### config.mk
export PLATFORM = ihp-sg13g2
export DESIGN_NAME = alu_sequencer
export DESIGN_NICKNAME = d
export VERILOG_FILES = /design/src/rtl/alu_sequencer.sv
export SDC_FILE = /design/constraint.sdc
export NUM_CORES = 1
export LEC_CHECK = 0
export ABC_AREA = 1
export BUFFER_PORTS_ARGS = -buffer_cell sg13g2_buf_2
export CORE_MARGIN = 20
export CORE_UTILIZATION = 46
export DETAILED_ROUTE_END_ITERATION = 10
export PLACE_DENSITY = 0.75
export SYNTH_ARGS = -nofsm -noshare
export SYNTH_HDL_FRONTEND = slang
export SYNTH_SLANG_ARGS = --single-unit
### constraint.sdc
create_clock -name clk -period 1.45 [get_ports clk]
set_clock_uncertainty 0.05 [all_clocks]
set_input_delay 0.145 -clock clk [delete_from_list [all_inputs] [get_ports clk]]
set_output_delay 0.145 -clock clk [all_outputs]
set_load 0.02 [all_outputs]
### src/rtl/alu_sequencer.sv
// Initiator for the alu operation/done protocol: takes one command at a time over
// valid/ready, drives the alu inputs for a single issue cycle and returns the captured result.
module alu_sequencer #(
    parameter int unsigned TIMEOUT_CYCLES = 32,
    parameter logic [3:0]  PARK_OP        = 4'h4,
    parameter logic [15:0] MULTI_MASK     = 16'h800C
) (
    input  logic        clk,
    input  logic        reset,
    input  logic        cmd_valid,
    output logic        cmd_ready,
    input  logic [3:0]  cmd_op,
    input  logic [7:0]  cmd_a,
    input  logic [7:0]  cmd_b,
    output logic        rsp_valid,
    input  logic        rsp_ready,
    output logic [7:0]  rsp_result,
    output logic [7:0]  rsp_flags,
    output logic        rsp_err,
    output logic [3:0]  alu_operation,
    output logic [7:0]  alu_a,
    output logic [7:0]  alu_b,
    input  logic [7:0]  alu_result,
    input  logic [7:0]  alu_flags,
    input  logic        alu_done,
    output logic        busy,
    output logic [15:0] op_count
);

    localparam int unsigned       WCNT_W    = $clog2(TIMEOUT_CYCLES);
    localparam logic [WCNT_W-1:0] WCNT_LAST = WCNT_W'(TIMEOUT_CYCLES - 1);

    typedef enum logic [1:0] {
        S_IDLE,
        S_ISSUE,
        S_WAIT,
        S_RESP
    } state_t;

    state_t            r_state;
    state_t            w_next_state;
    logic              r_multi;
    logic [WCNT_W-1:0] r_wcnt;
    logic              r_rsp_valid;
    logic [7:0]        r_rsp_result;
    logic [7:0]        r_rsp_flags;
    logic              r_rsp_err;
    logic [3:0]        r_alu_op;
    logic [7:0]        r_alu_a;
    logic [7:0]        r_alu_b;
    logic              r_busy;
    logic [15:0]       r_op_count;

    logic              w_cmd_fire;
    logic              w_capture;
    logic              w_timeout;

    assign cmd_ready  = (r_state == S_IDLE) & alu_done;
    assign w_cmd_fire = cmd_valid & cmd_ready;

    always_comb begin
        w_next_state = r_state;
        w_capture    = 1'b0;
        w_timeout    = 1'b0;
        case (r_state)
            S_IDLE:  if (w_cmd_fire) w_next_state = S_ISSUE;
            S_ISSUE: w_next_state = S_WAIT;
            S_WAIT: begin
                // The alu still shows the previous done in the first WAIT cycle, so a
                // multi-cycle op only trusts alu_done from the second cycle onwards.
                if (!r_multi) begin
                    w_capture = 1'b1;
                end else if ((r_wcnt != '0) && alu_done) begin
                    w_capture = 1'b1;
                end
                w_timeout = !w_capture && (r_wcnt == WCNT_LAST);
                if (w_capture || w_timeout) w_next_state = S_RESP;
            end
            S_RESP:  if (rsp_ready) w_next_state = S_IDLE;
            default: w_next_state = S_IDLE;
        endcase
    end

    // NOTE: every register here updates with <= so all of them see the pre-edge
    // state; a blocking assignment would leak a new value into later statements.
    always_ff @(posedge clk) begin
        if (reset) begin
            r_state      <= S_IDLE;
            r_multi      <= 1'b0;
            r_wcnt       <= '0;
            r_rsp_valid  <= 1'b0;
            r_rsp_result <= 8'h00;
            r_rsp_flags  <= 8'h00;
            r_rsp_err    <= 1'b0;
            r_alu_op     <= PARK_OP;
            r_alu_a      <= 8'h00;
            r_alu_b      <= 8'h00;
            r_busy       <= 1'b0;
            r_op_count   <= 16'h0000;
        end else begin
            r_state <= w_next_state;
            r_busy  <= (w_next_state != S_IDLE);
            case (r_state)
                S_IDLE: begin
                    if (w_cmd_fire) begin
                        r_alu_op <= cmd_op;
                        r_alu_a  <= cmd_a;
                        r_alu_b  <= cmd_b;
                        r_multi  <= MULTI_MASK[cmd_op];
                    end
                end
                S_ISSUE: begin
                    r_alu_op <= PARK_OP;
                    r_alu_a  <= 8'h00;
                    r_alu_b  <= 8'h00;
                    r_wcnt   <= '0;
                end
                S_WAIT: begin
                    r_wcnt <= r_wcnt + 1'b1;
                    if (w_capture) begin
                        r_rsp_result <= alu_result;
                        r_rsp_flags  <= alu_flags;
                        r_rsp_err    <= 1'b0;
                        r_rsp_valid  <= 1'b1;
                    end else if (w_timeout) begin
                        r_rsp_result <= 8'h00;
                        r_rsp_flags  <= 8'h00;
                        r_rsp_err    <= 1'b1;
                        r_rsp_valid  <= 1'b1;
                    end
                end
                S_RESP: begin
                    if (rsp_ready) begin
                        r_rsp_valid <= 1'b0;
                        r_op_count  <= r_op_count + 1'b1;
                    end
                end
                default: ;
            endcase
        end
    end

    assign rsp_valid     = r_rsp_valid;
    assign rsp_result    = r_rsp_result;
    assign rsp_flags     = r_rsp_flags;
    assign rsp_err       = r_rsp_err;
    assign alu_operation = r_alu_op;
    assign alu_a         = r_alu_a;
    assign alu_b         = r_alu_b;
    assign busy          = r_busy;
    assign op_count      = r_op_count;

endmodule

[Word level (Yosys, flattened, before mapping)]
Memories as Yosys holds them, arrays and structs flattened. A register that Yosys moved wholly into a read port is not among the register bits.
Index checks and enable logic that the tools add are counted.
Storage, ports and cells
  memories: 1
  input port bits: 41
  ROM bits: 16
  flip-flop bits (word level): 62
Memory list
  (name not given): depth 16, bits a word 1, rd ports 1, clocked after memory_dff 1, write ports 0, line 109  | r_multi <= MULTI_MASK[cmd_op];
Operators by class
  reduce and logical (&&, ||, !) cells: 16
  muxes and demuxes: 24
  add/subtract/negate cells: 2
  equal/unequal tests: 7
  bitwise logic cells: 2
Operators by type and width (count)
  $mux W8: 5
  $pmux W8 S2: 2
  $add A16 B1 Y16 const B: 1
  $pmux W5 S2: 1
  $reduce_bool A2 Y1: 5
  $mux W1: 9
  $pmux W2 S4: 1
  $pmux W4 S2: 1
  $reduce_and A2 Y1: 4
  $mux W2: 3
  $add A5 B1 Y5 const B: 1
  $eq A5 B5 Y1 const B: 1
  $reduce_bool A5 Y1: 1
  $eq A2 B2 Y1 const B: 2
  $mux W4: 1
  $ne A2 B2 Y1 const B: 2
  $ne A3 B3 Y1 const B: 1
  $reduce_and A3 Y1: 1
  $and A1 B1 Y1: 2
  $eq A2 B1 Y1 const B: 1
  $logic_and A1 B1 Y1: 2
  $logic_not A2 Y1: 1
  $pmux W1 S2: 1
  $logic_not A1 Y1: 1
  $logic_or A1 B1 Y1: 1

[Logic depth before layout (Yosys ltp)]
Gate-level depths: netlist (run 1).
  depth in word-level cells: 11
  depth in mapped cells: 12

[Least setup slack after synthesis (run 1)]
OpenSTA, ideal clock, no wires.
  path type: register to register
  start point: register r_state[0]
  end point: register r_op_count[14], in the netlist op_count[14]
  arrival: 1.304 ns
  stages on the path, launching flop included: 10
  buffers on the path: 0
  slack: -0.023 ns
  setup time: 0.119 ns
  cell sequence: dfrbpq_1 > nand3_1 > nor2_2 > nand4_1 > nor3_2 > nand4_1 > nor3_2 > and2_1 > nor2_1 > nor2_2
Between the ends
  longest elaborated chain between the ends: 2
RTL lines
  from (decl): line 40  | state_t r_state;
  from (signal assigned): line 101  | r_state <= w_next_state;
  $eq A2 B2 Y1: line 103  | case (r_state)
  $reduce_and A2 Y1 (no line)
  to (signal assigned): line 135  | r_op_count <= r_op_count + 1'b1;
  to (decl): line 52  | logic [15:0] r_op_count;
Every way passes these cells.
A chain may end at the register's enable or synchronous reset.

[Worst setup path in the final report (run 1)]
  start point: register r_state[0]
  end point: register r_op_count[15], in the netlist op_count[15]
The elaborated chain is that of the path after synthesis.

==> results of run 1 <==
[worst paths after layout]
path              start  slack [ps]  cells after the start            to
min            cmd_b[7]           2                      3      alu_b[7]
max reg2reg  r_state[0]           9                     10  op_count[15]
max          r_state[0]           9                     10  op_count[15]
min reg2reg   rsp_valid         260                      2     rsp_valid
[power breakdown]
group / total (W) / switching [W] / internal [W]
Combinational: 0.000359 / 0.000196 / 0.000163
Clock: 0.00145 / 0.000509 / 0.000939
Sequential: 0.00246 / 0.0000258 / 0.00244
Total: 0.00427 / 0.000730 / 0.00354
[cell families (layout without fill, tap and decap cells)]
kind of cell	after synthesis	after routing	share of synthesized area (%)
AND/OR/NAND/NOR	120	120	20.3
other	1	63	0.151
AO/OA/AOI/OAI	49	49	10.6
flip-flops	63	63	64.2
buffers and inverters	38	224	4.75
[sequential cells by signal, indices dropped and copies added (netlist names)]
name and cells:
op_count 16, alu_a 8, alu_b 8, rsp_flags 8, rsp_result 8, r_wcnt 5
alu_operation 4, r_state 2, busy 1, r_multi 1, rsp_err 1, rsp_valid 1
[synthesized netlist by cell type]
master / instances / area (um^2)
sg13g2_dfrbpq_1: 63 / 3090
sg13g2_nor2_1: 62 / 450
sg13g2_a22oi_1: 36 / 391
sg13g2_inv_1: 26 / 142
sg13g2_nand2_1: 17 / 123
sg13g2_nor3_1: 17 / 154
sg13g2_buf_1: 12 / 87.1
sg13g2_nand3_1: 8 / 72.6
sg13g2_a21oi_1: 7 / 63.5
sg13g2_o21ai_1: 6 / 54.4
sg13g2_nor2b_1: 4 / 36.3
sg13g2_and2_1: 2 / 18.1
sg13g2_nand4_1: 2 / 21.8
sg13g2_nor2_2: 2 / 21.8
sg13g2_nor3_2: 2 / 32.7
sg13g2_nor4_1: 2 / 21.8
sg13g2_nand2_2: 1 / 10.9
sg13g2_nand2b_2: 1 / 14.5
sg13g2_tiehi: 1 / 7.26
[layer usage]
layer	GRT usage (%)	up-vias	wire (um)
Metal1	-	1382	-
Metal2	22.8	1164	6850
Metal3	11.0	80	4550
Metal4	0	2	409
Metal5	0	-	8
[worst reg2reg max path, stage delays in order (launching register included)]
cell and delay, ps:
sg13g2_dfrbpq_2 210, sg13g2_nand3_1 130, sg13g2_nor2_2 80, sg13g2_nand4_1 140
sg13g2_nor3_2 130, sg13g2_nand4_1 150, sg13g2_nor3_2 150, sg13g2_buf_2 110
sg13g2_nand2_2 60, sg13g2_nand2b_2 30, sg13g2_nor2b_1 90
[area by class of cell]
type / instances / area [um^2] / share of cell area [%]
Sequential cell: 63 / 3100 / 41.8
Timing Repair Buffer: 166 / 1710 / 23.1
Multi-Input combinational cell: 169 / 1500 / 20.2
Clock buffer: 31 / 494 / 6.67
Tie cell: 63 / 457 / 6.18
Inverter: 26 / 142 / 1.91
Clock inverter: 1 / 5.44 / 0.0735
[stage by stage]
step / utilization (%) / power, W / instance area [um^2]
4_1_cts: 73.3 / 0.00427 / 7340
5_1_grt: 74.0 / 0.00440 / 7400
2_1_floorplan: - / 0.00264 / 5260
6_report: 74.0 / 0.00427 / 7400
3_3_place_gp: 62.6 / 0.00277 / 6270
3_5_place_dp: 62.6 / 0.00277 / 6270
[timing repair]
| item | 4_1_cts | 5_1_grt |
|---|---|---|
| hold buffers | 35 | 0 |
| resized for setup | 0 | 6 |
| setup buffers | 0 | 7 |
| endpoints found under the hold margin | 35 | 0 |
| endpoints found under the setup margin | 0 | 17 |
==> results.rst, run 1 <==
.. list-table::
   :header-rows: 1

   * - Metric
     - Value
   * - Endpoint required time on the critical path
     - approximately 1600 ps
   * - Setup tns final
     - 0 ps
   * - Core region area
     - 10000 um^2
   * - Number of max-fanout violations in the final report
     - 1
   * - Total iterations of the first detailed-routing run
     - 4
   * - Number of top-level pins
     - 97
   * - Routed wire length
     - between 10 and 15 mm
   * - Number of global-route vias before repair
     - 2640
   * - Static leakage
     - 214 nW
   * - Pins Over Slew Limit
     - 0
   * - Final Hold Fails
     - 0
   * - Die area
     - 20200 um^2
   * - Peak ir drop on the vdd network
     - about 7.1 mV
   * - Inst Count DP
     - 445
   * - Starting DRC count in detailed routing
     - 156
   * - Number of vias per cell after detailed routing
     - 5.06
   * - Clock tree from TritonCTS
     - done
   * - CTS buffer count
     - 17
   * - Sequential share of the synthesized area
     - between 60% and 70%
   * - Cells after synthesis
     - 271
   * - Total setup violations reported at the end of the flow
     - 0
   * - Status
     - finished, violations left
   * - Wirelength per Cell
     - 22.8 um
   * - HPWL after DPL
     - 8.38 mm
   * - Worst Setup Slack, final
     - ~9.4 ps
   * - Diodes inserted
     - 0
   * - Remaining global-route overflow
     - 0
   * - Later-pin clock latency in the skew report
     - 330 ps
   * - Largest fanout on the critical path
     - 6
   * - Largest net degree at the start of global routing
     - 17
   * - Path category of the worst min-delay check
     - input pin to register
   * - Cell area after synthesis
     - between 4000 and 5000 um^2
   * - Hold Worst Slack
     - 2.37 ps
   * - Tightest slew margin relative to the limit
     - 89.7%
   * - Die Wd
     - 142 um
   * - Flops & latches, synth
     - 63
   * - Maximum single-stage delay on the critical path
     - roughly 210 ps
   * - Antenna violations before repair
     - 0
   * - Setup repair after global routing missed its margin
     - yes
   * - Slowest cell on crit path
     - sg13g2_dfrbpq_2
   * - Global-route wire length before repair
     - about 18 mm
   * - Startpoint-to-endpoint class of the critical path
     - register to register
   * - Worst Path Arrival
     - 1590 ps
   * - Minimum clock period after layout
     - 1440 ps
   * - Count of nets after finishing
     - between 500 and 600
   * - Die Height
     - about 140 um
   * - Max capacitance violation total
     - 0
   * - Mean area per synthesized cell
     - 17.7 um^2
   * - Highest-count cells in the layout ignoring fill and taps
     - sg13g2_buf_2 (97), sg13g2_tiehi (63), sg13g2_nor2_1 (61)
   * - Worst path buffer plus inverter count
     - 1
   * - Most frequent standard cell in the layout excluding fill and tap cells
     - sg13g2_buf_2
   * - Fraction of layout cells with a size suffix above 1
     - 24.9%
   * - Layout overhead on the synthesized area
     - 53.9%
   * - Power per cell area
     - 577 nW/um^2
   * - Synth warnings
     - 1
   * - # H-tree levels
     - 4
   * - Routed via count
     - 2628
   * - Tapcells
     - 0
   * - Violated checks
     - fanout limit
   * - Largest buffer count on any clock path
     - 2
   * - Slew of the pin with the lowest slew margin
     - 259 ps
   * - Effective utilization at floorplan
     - approximately 48%
   * - Clock sink count
     - 63
   * - Crit end category
     - register
   * - CP Launch Type
     - register
   * - Num rows
     - 26
   * - Placer Congestion
     - 0.566
   * - Detailed-route DRC error count
     - 0
   * - Clock root cell
     - sg13g2_buf_4
   * - Post-synthesis cell type count
     - 19
   * - Final standard cell count with taps included and fillers excluded
     - 519
   * - Cells traversed along the worst timing path
     - nand3_1, nor2_2, nand4_1, nor3_2, nand4_1, nor3_2, buf_2, nand2_2, nand2b_2, nor2b_1
   * - Total global-route track usage
     - 8.09%
   * - Largest delay share family, worst path
     - simple AND/OR/NAND/NOR gates
   * - Number of buffer cells added on primary ports
     - 96
   * - Highest attainable clock frequency
     - just under 700 MHz
   * - Clock slew at reported path FFs
     - 30 ps
   * - Setup slack after placement
     - 55.3 ps
   * - Remaining number of nets flagged by the antenna check after routing
     - 0
   * - Number of fill cells in the layout
     - 450
   * - Period utilisation layout
     - 99.3%
(Power assumes the default switching activity.)
==> inputs of run 2 (changes only) <==
--- a/config.mk
+++ b/config.mk
@@ -5,12 +5,11 @@
 export SDC_FILE = /design/constraint.sdc
 export NUM_CORES = 1
 export LEC_CHECK = 0
-export ABC_AREA = 1
 export BUFFER_PORTS_ARGS = -buffer_cell sg13g2_buf_2
 export CORE_MARGIN = 20
-export CORE_UTILIZATION = 46
+export CORE_UTILIZATION = 47
 export DETAILED_ROUTE_END_ITERATION = 10
-export PLACE_DENSITY = 0.75
+export PLACE_DENSITY = 0.74
 export SYNTH_ARGS = -nofsm -noshare
 export SYNTH_HDL_FRONTEND = slang
 export SYNTH_SLANG_ARGS = --single-unit
==> results.rst, run 2 <==
.. list-table::
   :header-rows: 1

   * - Metric
     - Value
   * - Wirelength per Cell
     - 22.8 um
   * - Remaining number of nets flagged by the antenna check after routing
     - 0
   * - Sequential share of the synthesized area
     - between 50% and 60%
   * - Gates resized, CTS repair
     - 0
   * - Cell area after synthesis
     - approximately 5400 um^2
   * - Maximum single-stage delay on the critical path
     - 240 ps
   * - Placer Congestion
     - 0.558
   * - Slew of the pin with the lowest slew margin
     - 280 ps
   * - Leading post-synthesis cells by instance count
     - sg13g2_dfrbpq_1 (63), sg13g2_nor2_1 (39), sg13g2_a22oi_1 (20), sg13g2_nor2b_1 (20), sg13g2_and2_1 (19)
   * - Die area
     - around 22000 um^2
   * - Number of global-route vias before repair
     - between 2000 and 3000
   * - Hold bufs inserted after CTS
     - 19
   * - Cells traversed along the worst timing path
     - nand2b_1, a221oi_1, buf_1, buf_1, and2_1, a21o_1
   * - Total global-route track usage
     - slightly above 7%
   * - Total iterations of the first detailed-routing run
     - 4
   * - Tightest slew margin relative to the limit
     - about 89%
   * - Number of buffer cells added on primary ports
     - 96
   * - Number of flip-flops under the largest register name
     - 16
   * - Static leakage
     - 261 nW
   * - Most frequent standard cell in the layout excluding fill and tap cells
     - sg13g2_buf_2
   * - Antenna violations before repair
     - 0
   * - Core region area
     - 10900 um^2
   * - Number of fill cells in the layout
     - 550
   * - Crit end category
     - register
   * - Area of all placed cells without fillers
     - 7440 um^2
   * - Largest buffer count on any clock path
     - 2
   * - Number of vias per cell after detailed routing
     - between 5 and 6
   * - Status
     - finished, violations left
   * - Worst Path Arrival
     - 1480 ps
   * - Synth top area share
     - 56.8%
   * - Layout overhead on the synthesized area
     - 36.8%
   * - Clock power share
     - 31.6%
   * - Starting DRC count in detailed routing
     - 170
   * - Largest delay share family, worst path
     - buffers and inverters
   * - CP Launch Type
     - register
   * - Biggest area consumer among synthesized cells
     - sg13g2_dfrbpq_1
   * - Post-synthesis cell type count
     - 29
   * - Die Height
     - 148 um
   * - Count of nets after finishing
     - approximately 550
   * - Power per cell area
     - approximately 550 nW/um^2
   * - Peak ir drop on the vdd network
     - 4.18 mV
   * - CTS buffer count
     - 17
   * - Register Area
     - 3090 um^2
   * - Effective utilization at floorplan
     - 49.8%
   * - Clock root cell
     - sg13g2_buf_4
   * - Largest fanout on the critical path
     - 8
   * - Flops & latches, synth
     - 63
   * - Startpoint-to-endpoint class of the critical path
     - register to register
   * - Cells after synthesis
     - about 310
   * - # H-tree levels
     - 4
   * - Worst path buffer plus inverter count
     - 2
   * - Path category of the worst min-delay check
     - input pin to register
   * - Final Hold Fails
     - 0
   * - Portion of total power attributed to combinational logic
     - 8.3%
   * - Clock slew at reported path FFs
     - 30 ps
   * - Violated checks
     - fanout limit
   * - Switch Pwr
     - 0.000678 W
   * - Fraction of layout cells with a size suffix above 1
     - 22.7%
   * - Die Wd
     - about 150 um
   * - Max capacitance violation total
     - 0
   * - Setup repair after global routing missed its margin
     - no
   * - Minimum clock period after layout
     - ~1300 ps
   * - Internal Power
     - ~0.0034 W
   * - Setup tns final
     - 0 ps
   * - Area of the multi-input gates
     - 2080 um^2
   * - Highest attainable clock frequency
     - 759 MHz
   * - Most common cell in the synthesized netlist
     - sg13g2_dfrbpq_1
   * - Routed via count
     - 2636
   * - Clock tree from TritonCTS
     - done
   * - Period utilisation layout
     - about nine tenths
   * - Pins Over Slew Limit
     - 0
   * - Ys flop type
     - sg13g2_dfrbpq_1
   * - Detailed-route DRC error count
     - 0
   * - Number of max-fanout violations in the final report
     - 1
   * - Total setup violations reported at the end of the flow
     - 0
   * - Main area contributors after synthesis
     - sg13g2_dfrbpq_1 (57%), sg13g2_nor2_1 (5.2%), sg13g2_a22oi_1 (4.0%), sg13g2_a21o_1 (4.0%), sg13g2_nor2b_1 (3.3%)
   * - Later-pin clock latency in the skew report
     - 330 ps
   * - Sw Share
     - 16.6%
   * - Number of setup buffers added after CTS
     - 0
   * - Largest net degree at the start of global routing
     - 17
   * - Endpoint required time on the critical path
     - 1610 ps
   * - Synth warnings
     - 1
   * - Power share of the sequential group
     - 60.1%
   * - Mean area per synthesized cell
     - 17.8 um^2
   * - Highest-count cells in the layout ignoring fill and taps
     - sg13g2_buf_2 (96), sg13g2_dfrbpq_1 (63), sg13g2_tiehi (63)
   * - Most frequent cell on the critical path
     - sg13g2_buf_1
   * - Slowest cell on crit path
     - sg13g2_dfrbpq_1
   * - Tapcells
     - 0
   * - Remaining global-route overflow
     - 0
   * - Instance area after placement
     - a little under 7000 um^2
   * - Number of top-level pins
     - 97
   * - Diodes inserted
     - 0
   * - Global-route wire length before repair
     - 17.3 mm
   * - HPWL after DPL
     - 8.70 mm
   * - Num rows
     - 27
   * - Clock sink count
     - 63
   * - Routed wire length
     - 11.5 mm
-- run 2: per-layer routing --
layer | part of all wire, % | vias up | wire length [um] | track usage (%)
Metal2 | 58 | 1124 | 6710 | 20.3
Metal4 | 3.3 | 0 | 380 | 0
Metal1 | - | 1446 | - | -
Metal3 | 38 | 66 | 4420 | 10.1
Metal5 | 0 | - | 0 | 0
-- run 2: kinds of logic (layout without fill, tap and decap cells) --
logic type / Yosys count / in the layout / synth area share [%]
and+or+nand+nor: 136 / 136 / 22.7
DFF: 63 / 63 / 56.8
xor gates and xnor gates: 9 / 9 / 2.40
buffers and inverters: 29 / 168 / 4.94
other: 1 / 63 / 0.133
AOI/OAI and AO/OA: 67 / 67 / 13.1
-- run 2: stage by stage --
| step | cells | utilization (%) | total power, W | setup slack (ps) | hold slack, ps |
|---|---|---|---|---|---|
| final | 506 | 68.1 | 0.00409 | 132 | 46.4 |
| after global routing | 506 | 68.1 | 0.00422 | 41.5 | 17.1 |
| after CTS | 506 | 68.1 | 0.00412 | 171 | 34.4 |
| after detailed placement | 469 | 61.6 | 0.00279 | 187 | 246 |
| after global placement | 469 | 61.6 | 0.00278 | 237 | 240 |
| after floorplan | 367 | - | 0.00267 | 309 | 209 |
-- run 2: power by group through the flow --
stage | Combinational, W | Sequential, W | Clock, W
after global placement | 0.000296 | 0.00248 | 0
final | 0.000339 | 0.00246 | 0.00129
after global routing | 0.000371 | 0.00246 | 0.00139
after detailed placement | 0.000303 | 0.00248 | 0
after CTS | 0.000336 | 0.00246 | 0.00133
after floorplan | 0.000165 | 0.00251 | 0
-- run 2: path summary, 6_finish.rpt --
kind	startpoint	end	slack, ps	depth (start not counted)
worst min-delay path	cmd_op[2]	alu_operation[2]	50	4
worst min register to register	rsp_valid	rsp_valid	250	2
worst max register to register	r_state[1]	rsp_flags[3]	130	6
worst max-delay path	r_state[1]	rsp_flags[3]	130	6
-- run 2: worst register-to-register path, delay by kind of cell (launching register included) --
family | cells | stage delay (ps)
buf+inv | 2 | 380
simple gates | 2 | 290
flops | 1 | 240
compound gates | 2 | 250
-- run 2: layout make-up --
type                       instances  area share (%)
sequential                        63            41.5
multi-input combinational        212            27.9
timing repair buffer             142            18.5
tie                               63            6.15
clock buffer                      17            5.27
clock inverter                     1          0.0732
inverter                           8           0.586
==> inputs of run 3 (changes only) <==
--- a/config.mk
+++ b/config.mk
@@ -6,10 +6,12 @@
 export NUM_CORES = 1
 export LEC_CHECK = 0
 export BUFFER_PORTS_ARGS = -buffer_cell sg13g2_buf_2
+export CELL_PAD_IN_SITES_DETAIL_PLACEMENT = 0
+export CELL_PAD_IN_SITES_GLOBAL_PLACEMENT = 1
 export CORE_MARGIN = 20
-export CORE_UTILIZATION = 47
+export CORE_UTILIZATION = 41
 export DETAILED_ROUTE_END_ITERATION = 10
-export PLACE_DENSITY = 0.74
+export PLACE_DENSITY = 0.78
 export SYNTH_ARGS = -nofsm -noshare
 export SYNTH_HDL_FRONTEND = slang
 export SYNTH_SLANG_ARGS = --single-unit
==> constraint.sdc (replaced) <==
create_clock -name clk -period 1.47 [get_ports clk]
set_clock_uncertainty 0.05 [all_clocks]
set_input_delay 0.147 -clock clk [delete_from_list [all_inputs] [get_ports clk]]
set_output_delay 0.147 -clock clk [all_outputs]
set_load 0.02 [all_outputs]
==> results.rst, run 3 (synthesized netlist as in run 2, its figures left out) <==
.. list-table::
   :header-rows: 1

   * - Metric
     - Value
   * - Status
     - finished, violations left
   * - Violated checks
     - fanout limit
   * - Total global-route track usage
     - roughly 6.5%
   * - Placer Congestion
     - 0.540
   * - Count of nets after finishing
     - 548
   * - Launch instance of the worst min-delay path
     - cmd_op[2]
   * - Wirelength per Cell
     - about 22 um
   * - Total iterations of the first detailed-routing run
     - 4
   * - Largest fanout on the critical path
     - 7
   * - Clock tree from TritonCTS
     - done
   * - Number of global-route vias before repair
     - 2721
   * - Number of top-level pins
     - 97
   * - Max capacitance violation total
     - 0
   * - Effective utilization at floorplan
     - between 40% and 50%
   * - Instance area after placement
     - just under 7000 um^2
   * - Later-pin clock latency in the skew report
     - 330 ps
   * - Die Height
     - 155 um
   * - Setup tns final
     - 0 ps
   * - Slew of the pin with the lowest slew margin
     - roughly 280 ps
   * - Power per cell area
     - about 540 nW/um^2
   * - Path category of the worst min-delay check
     - input pin to register
   * - Number of vias per cell after detailed routing
     - 5.10
   * - Maximum single-stage delay on the critical path
     - ~240 ps
   * - Detailed-route DRC error count
     - 0
   * - Crit end category
     - register
   * - Core region area
     - 12600 um^2
   * - Minimum clock period after layout
     - about 1300 ps
   * - Highest attainable clock frequency
     - about 760 MHz
   * - Final Hold Fails
     - 0
   * - Slowest cell on crit path
     - sg13g2_dfrbpq_1
   * - Endpoint required time on the critical path
     - approximately 1600 ps
   * - Peak ir drop on the vdd network
     - ~11 mV
   * - Largest net degree at the start of global routing
     - 17
   * - Starting DRC count in detailed routing
     - 110
   * - Die area
     - 24100 um^2
   * - Worst Path Arrival
     - 1470 ps
   * - Worst path buffer plus inverter count
     - 2
   * - CTS buffer count
     - 17
   * - Number of max-fanout violations in the final report
     - 1
   * - Largest buffer count on any clock path
     - 2
   * - Tapcells
     - 0
   * - Tightest slew margin relative to the limit
     - 88.9%
   * - Metal4 WL
     - 96 um
   * - Startpoint-to-endpoint class of the critical path
     - register to register
   * - Total setup violations reported at the end of the flow
     - 0
   * - Number of buffer cells added on primary ports
     - 96
   * - Most frequent standard cell in the layout excluding fill and tap cells
     - sg13g2_buf_2
   * - Period utilisation layout
     - around nine tenths
   * - Hold bufs inserted after CTS
     - 19
   * - Cells traversed along the worst timing path
     - nand2b_1, a221oi_1, buf_1, buf_1, and2_1, a21o_1
   * - Die Wd
     - 155 um
   * - Fraction of layout cells with a size suffix above 1
     - 22.7%
   * - Number of flip-flops under the largest register name
     - 16
   * - Remaining number of nets flagged by the antenna check after routing
     - 0
   * - CP Launch Type
     - register
   * - Gates resized, CTS repair
     - 0
   * - Most frequent cell on the critical path
     - sg13g2_buf_1
   * - Clock root cell
     - sg13g2_buf_4
   * - Area of all placed cells without fillers
     - 7440 um^2
   * - Diodes inserted
     - 0
   * - HPWL after DPL
     - 8.45 mm
   * - Setup repair after global routing missed its margin
     - no
   * - Highest signal layer in the routed design
     - Metal4
   * - Routed via count
     - 2583
   * - Clock slew at reported path FFs
     - 30 ps
   * - Metal2 layer wirelength in the final routing
     - 6.18 mm
   * - Highest-count cells in the layout ignoring fill and taps
     - sg13g2_buf_2 (96), sg13g2_dfrbpq_1 (63), sg13g2_tiehi (63)
   * - Num rows
     - 29
   * - Static leakage
     - approximately 360 nW
   * - Layout overhead on the synthesized area
     - 36.8%
   * - Pins Over Slew Limit
     - 0
   * - Routed wl Metal3
     - about 4.8 mm
   * - Global-route wire length before repair
     - 17.2 mm
   * - # H-tree levels
     - 4
   * - Antenna violations before repair
     - 0
   * - Routed wire length
     - approximately 11 mm
   * - Number of setup buffers added after CTS
     - 0
   * - Remaining global-route overflow
     - 0
   * - Worst setup path startpoint
     - r_state[1]
   * - Largest delay share family, worst path
     - buffers and inverters
   * - Clock sink count
     - 63
   * - Startpoint of the worst-slack reg-to-reg timing path
     - r_state[1]
[run 3: cell counts in the layout (fill, tap and decap cells not counted)]
Identical to the previous run, type by type.
[run 3: through the flow]
step | setup WS (ps) | instances | total power (W) | hold WS, ps | util [%]
floorplan | 329 | 367 | 0.00264 | 211 | -
global placement | 215 | 469 | 0.00274 | 242 | 53.5
detailed placement | 156 | 469 | 0.00275 | 244 | 53.5
CTS | 134 | 506 | 0.00409 | 32.9 | 59.1
global route | 1.79 | 506 | 0.00420 | 37.7 | 59.1
finish | 159 | 506 | 0.00405 | 45.1 | 59.1
[run 3: path summary, 6_finish.rpt]
path / end / cells past startpoint / slack, ps
worst min-delay path: alu_operation[2] / 4 / 50
worst min register to register: alu_a[5] / 2 / 260
worst max register to register: rsp_flags[6] / 6 / 160
worst max-delay path: rsp_flags[6] / 6 / 160
[run 3: final cells by class]
class                   instances  area (um^2)
inverters                       8         43.5
multi-input cells             212         2080
clock buffers                  17          392
tie cells                      63          457
flip-flops and latches         63         3090
clock inverters                 1         5.44
repair buffers                142         1380
fillers                       695         5140
[run 3: worst register-to-register path, delay by kind of cell, from the launching register on]
kind,cells,stage delay (ps)
and+or+nand+nor,2,270
DFF,1,240
AOI/OAI and AO/OA,2,280
buffers and inverters,2,360
[run 3: metal layers]
| layer | global-route usage [%] | up-vias |
|---|---|---|
| Metal1 | - | 1440 |
| Metal4 | 0 | 0 |
| Metal3 | 10.0 | 26 |
| Metal2 | 16.9 | 1117 |
| Metal5 | 0 | - |
[run 3: power by group]
part,total (W),switching (W),internal [W]
Clock,0.00129,0.000471,0.000820
Combinational,0.000330,0.000181,0.000148
Sequential,0.00243,0.0000251,0.00240
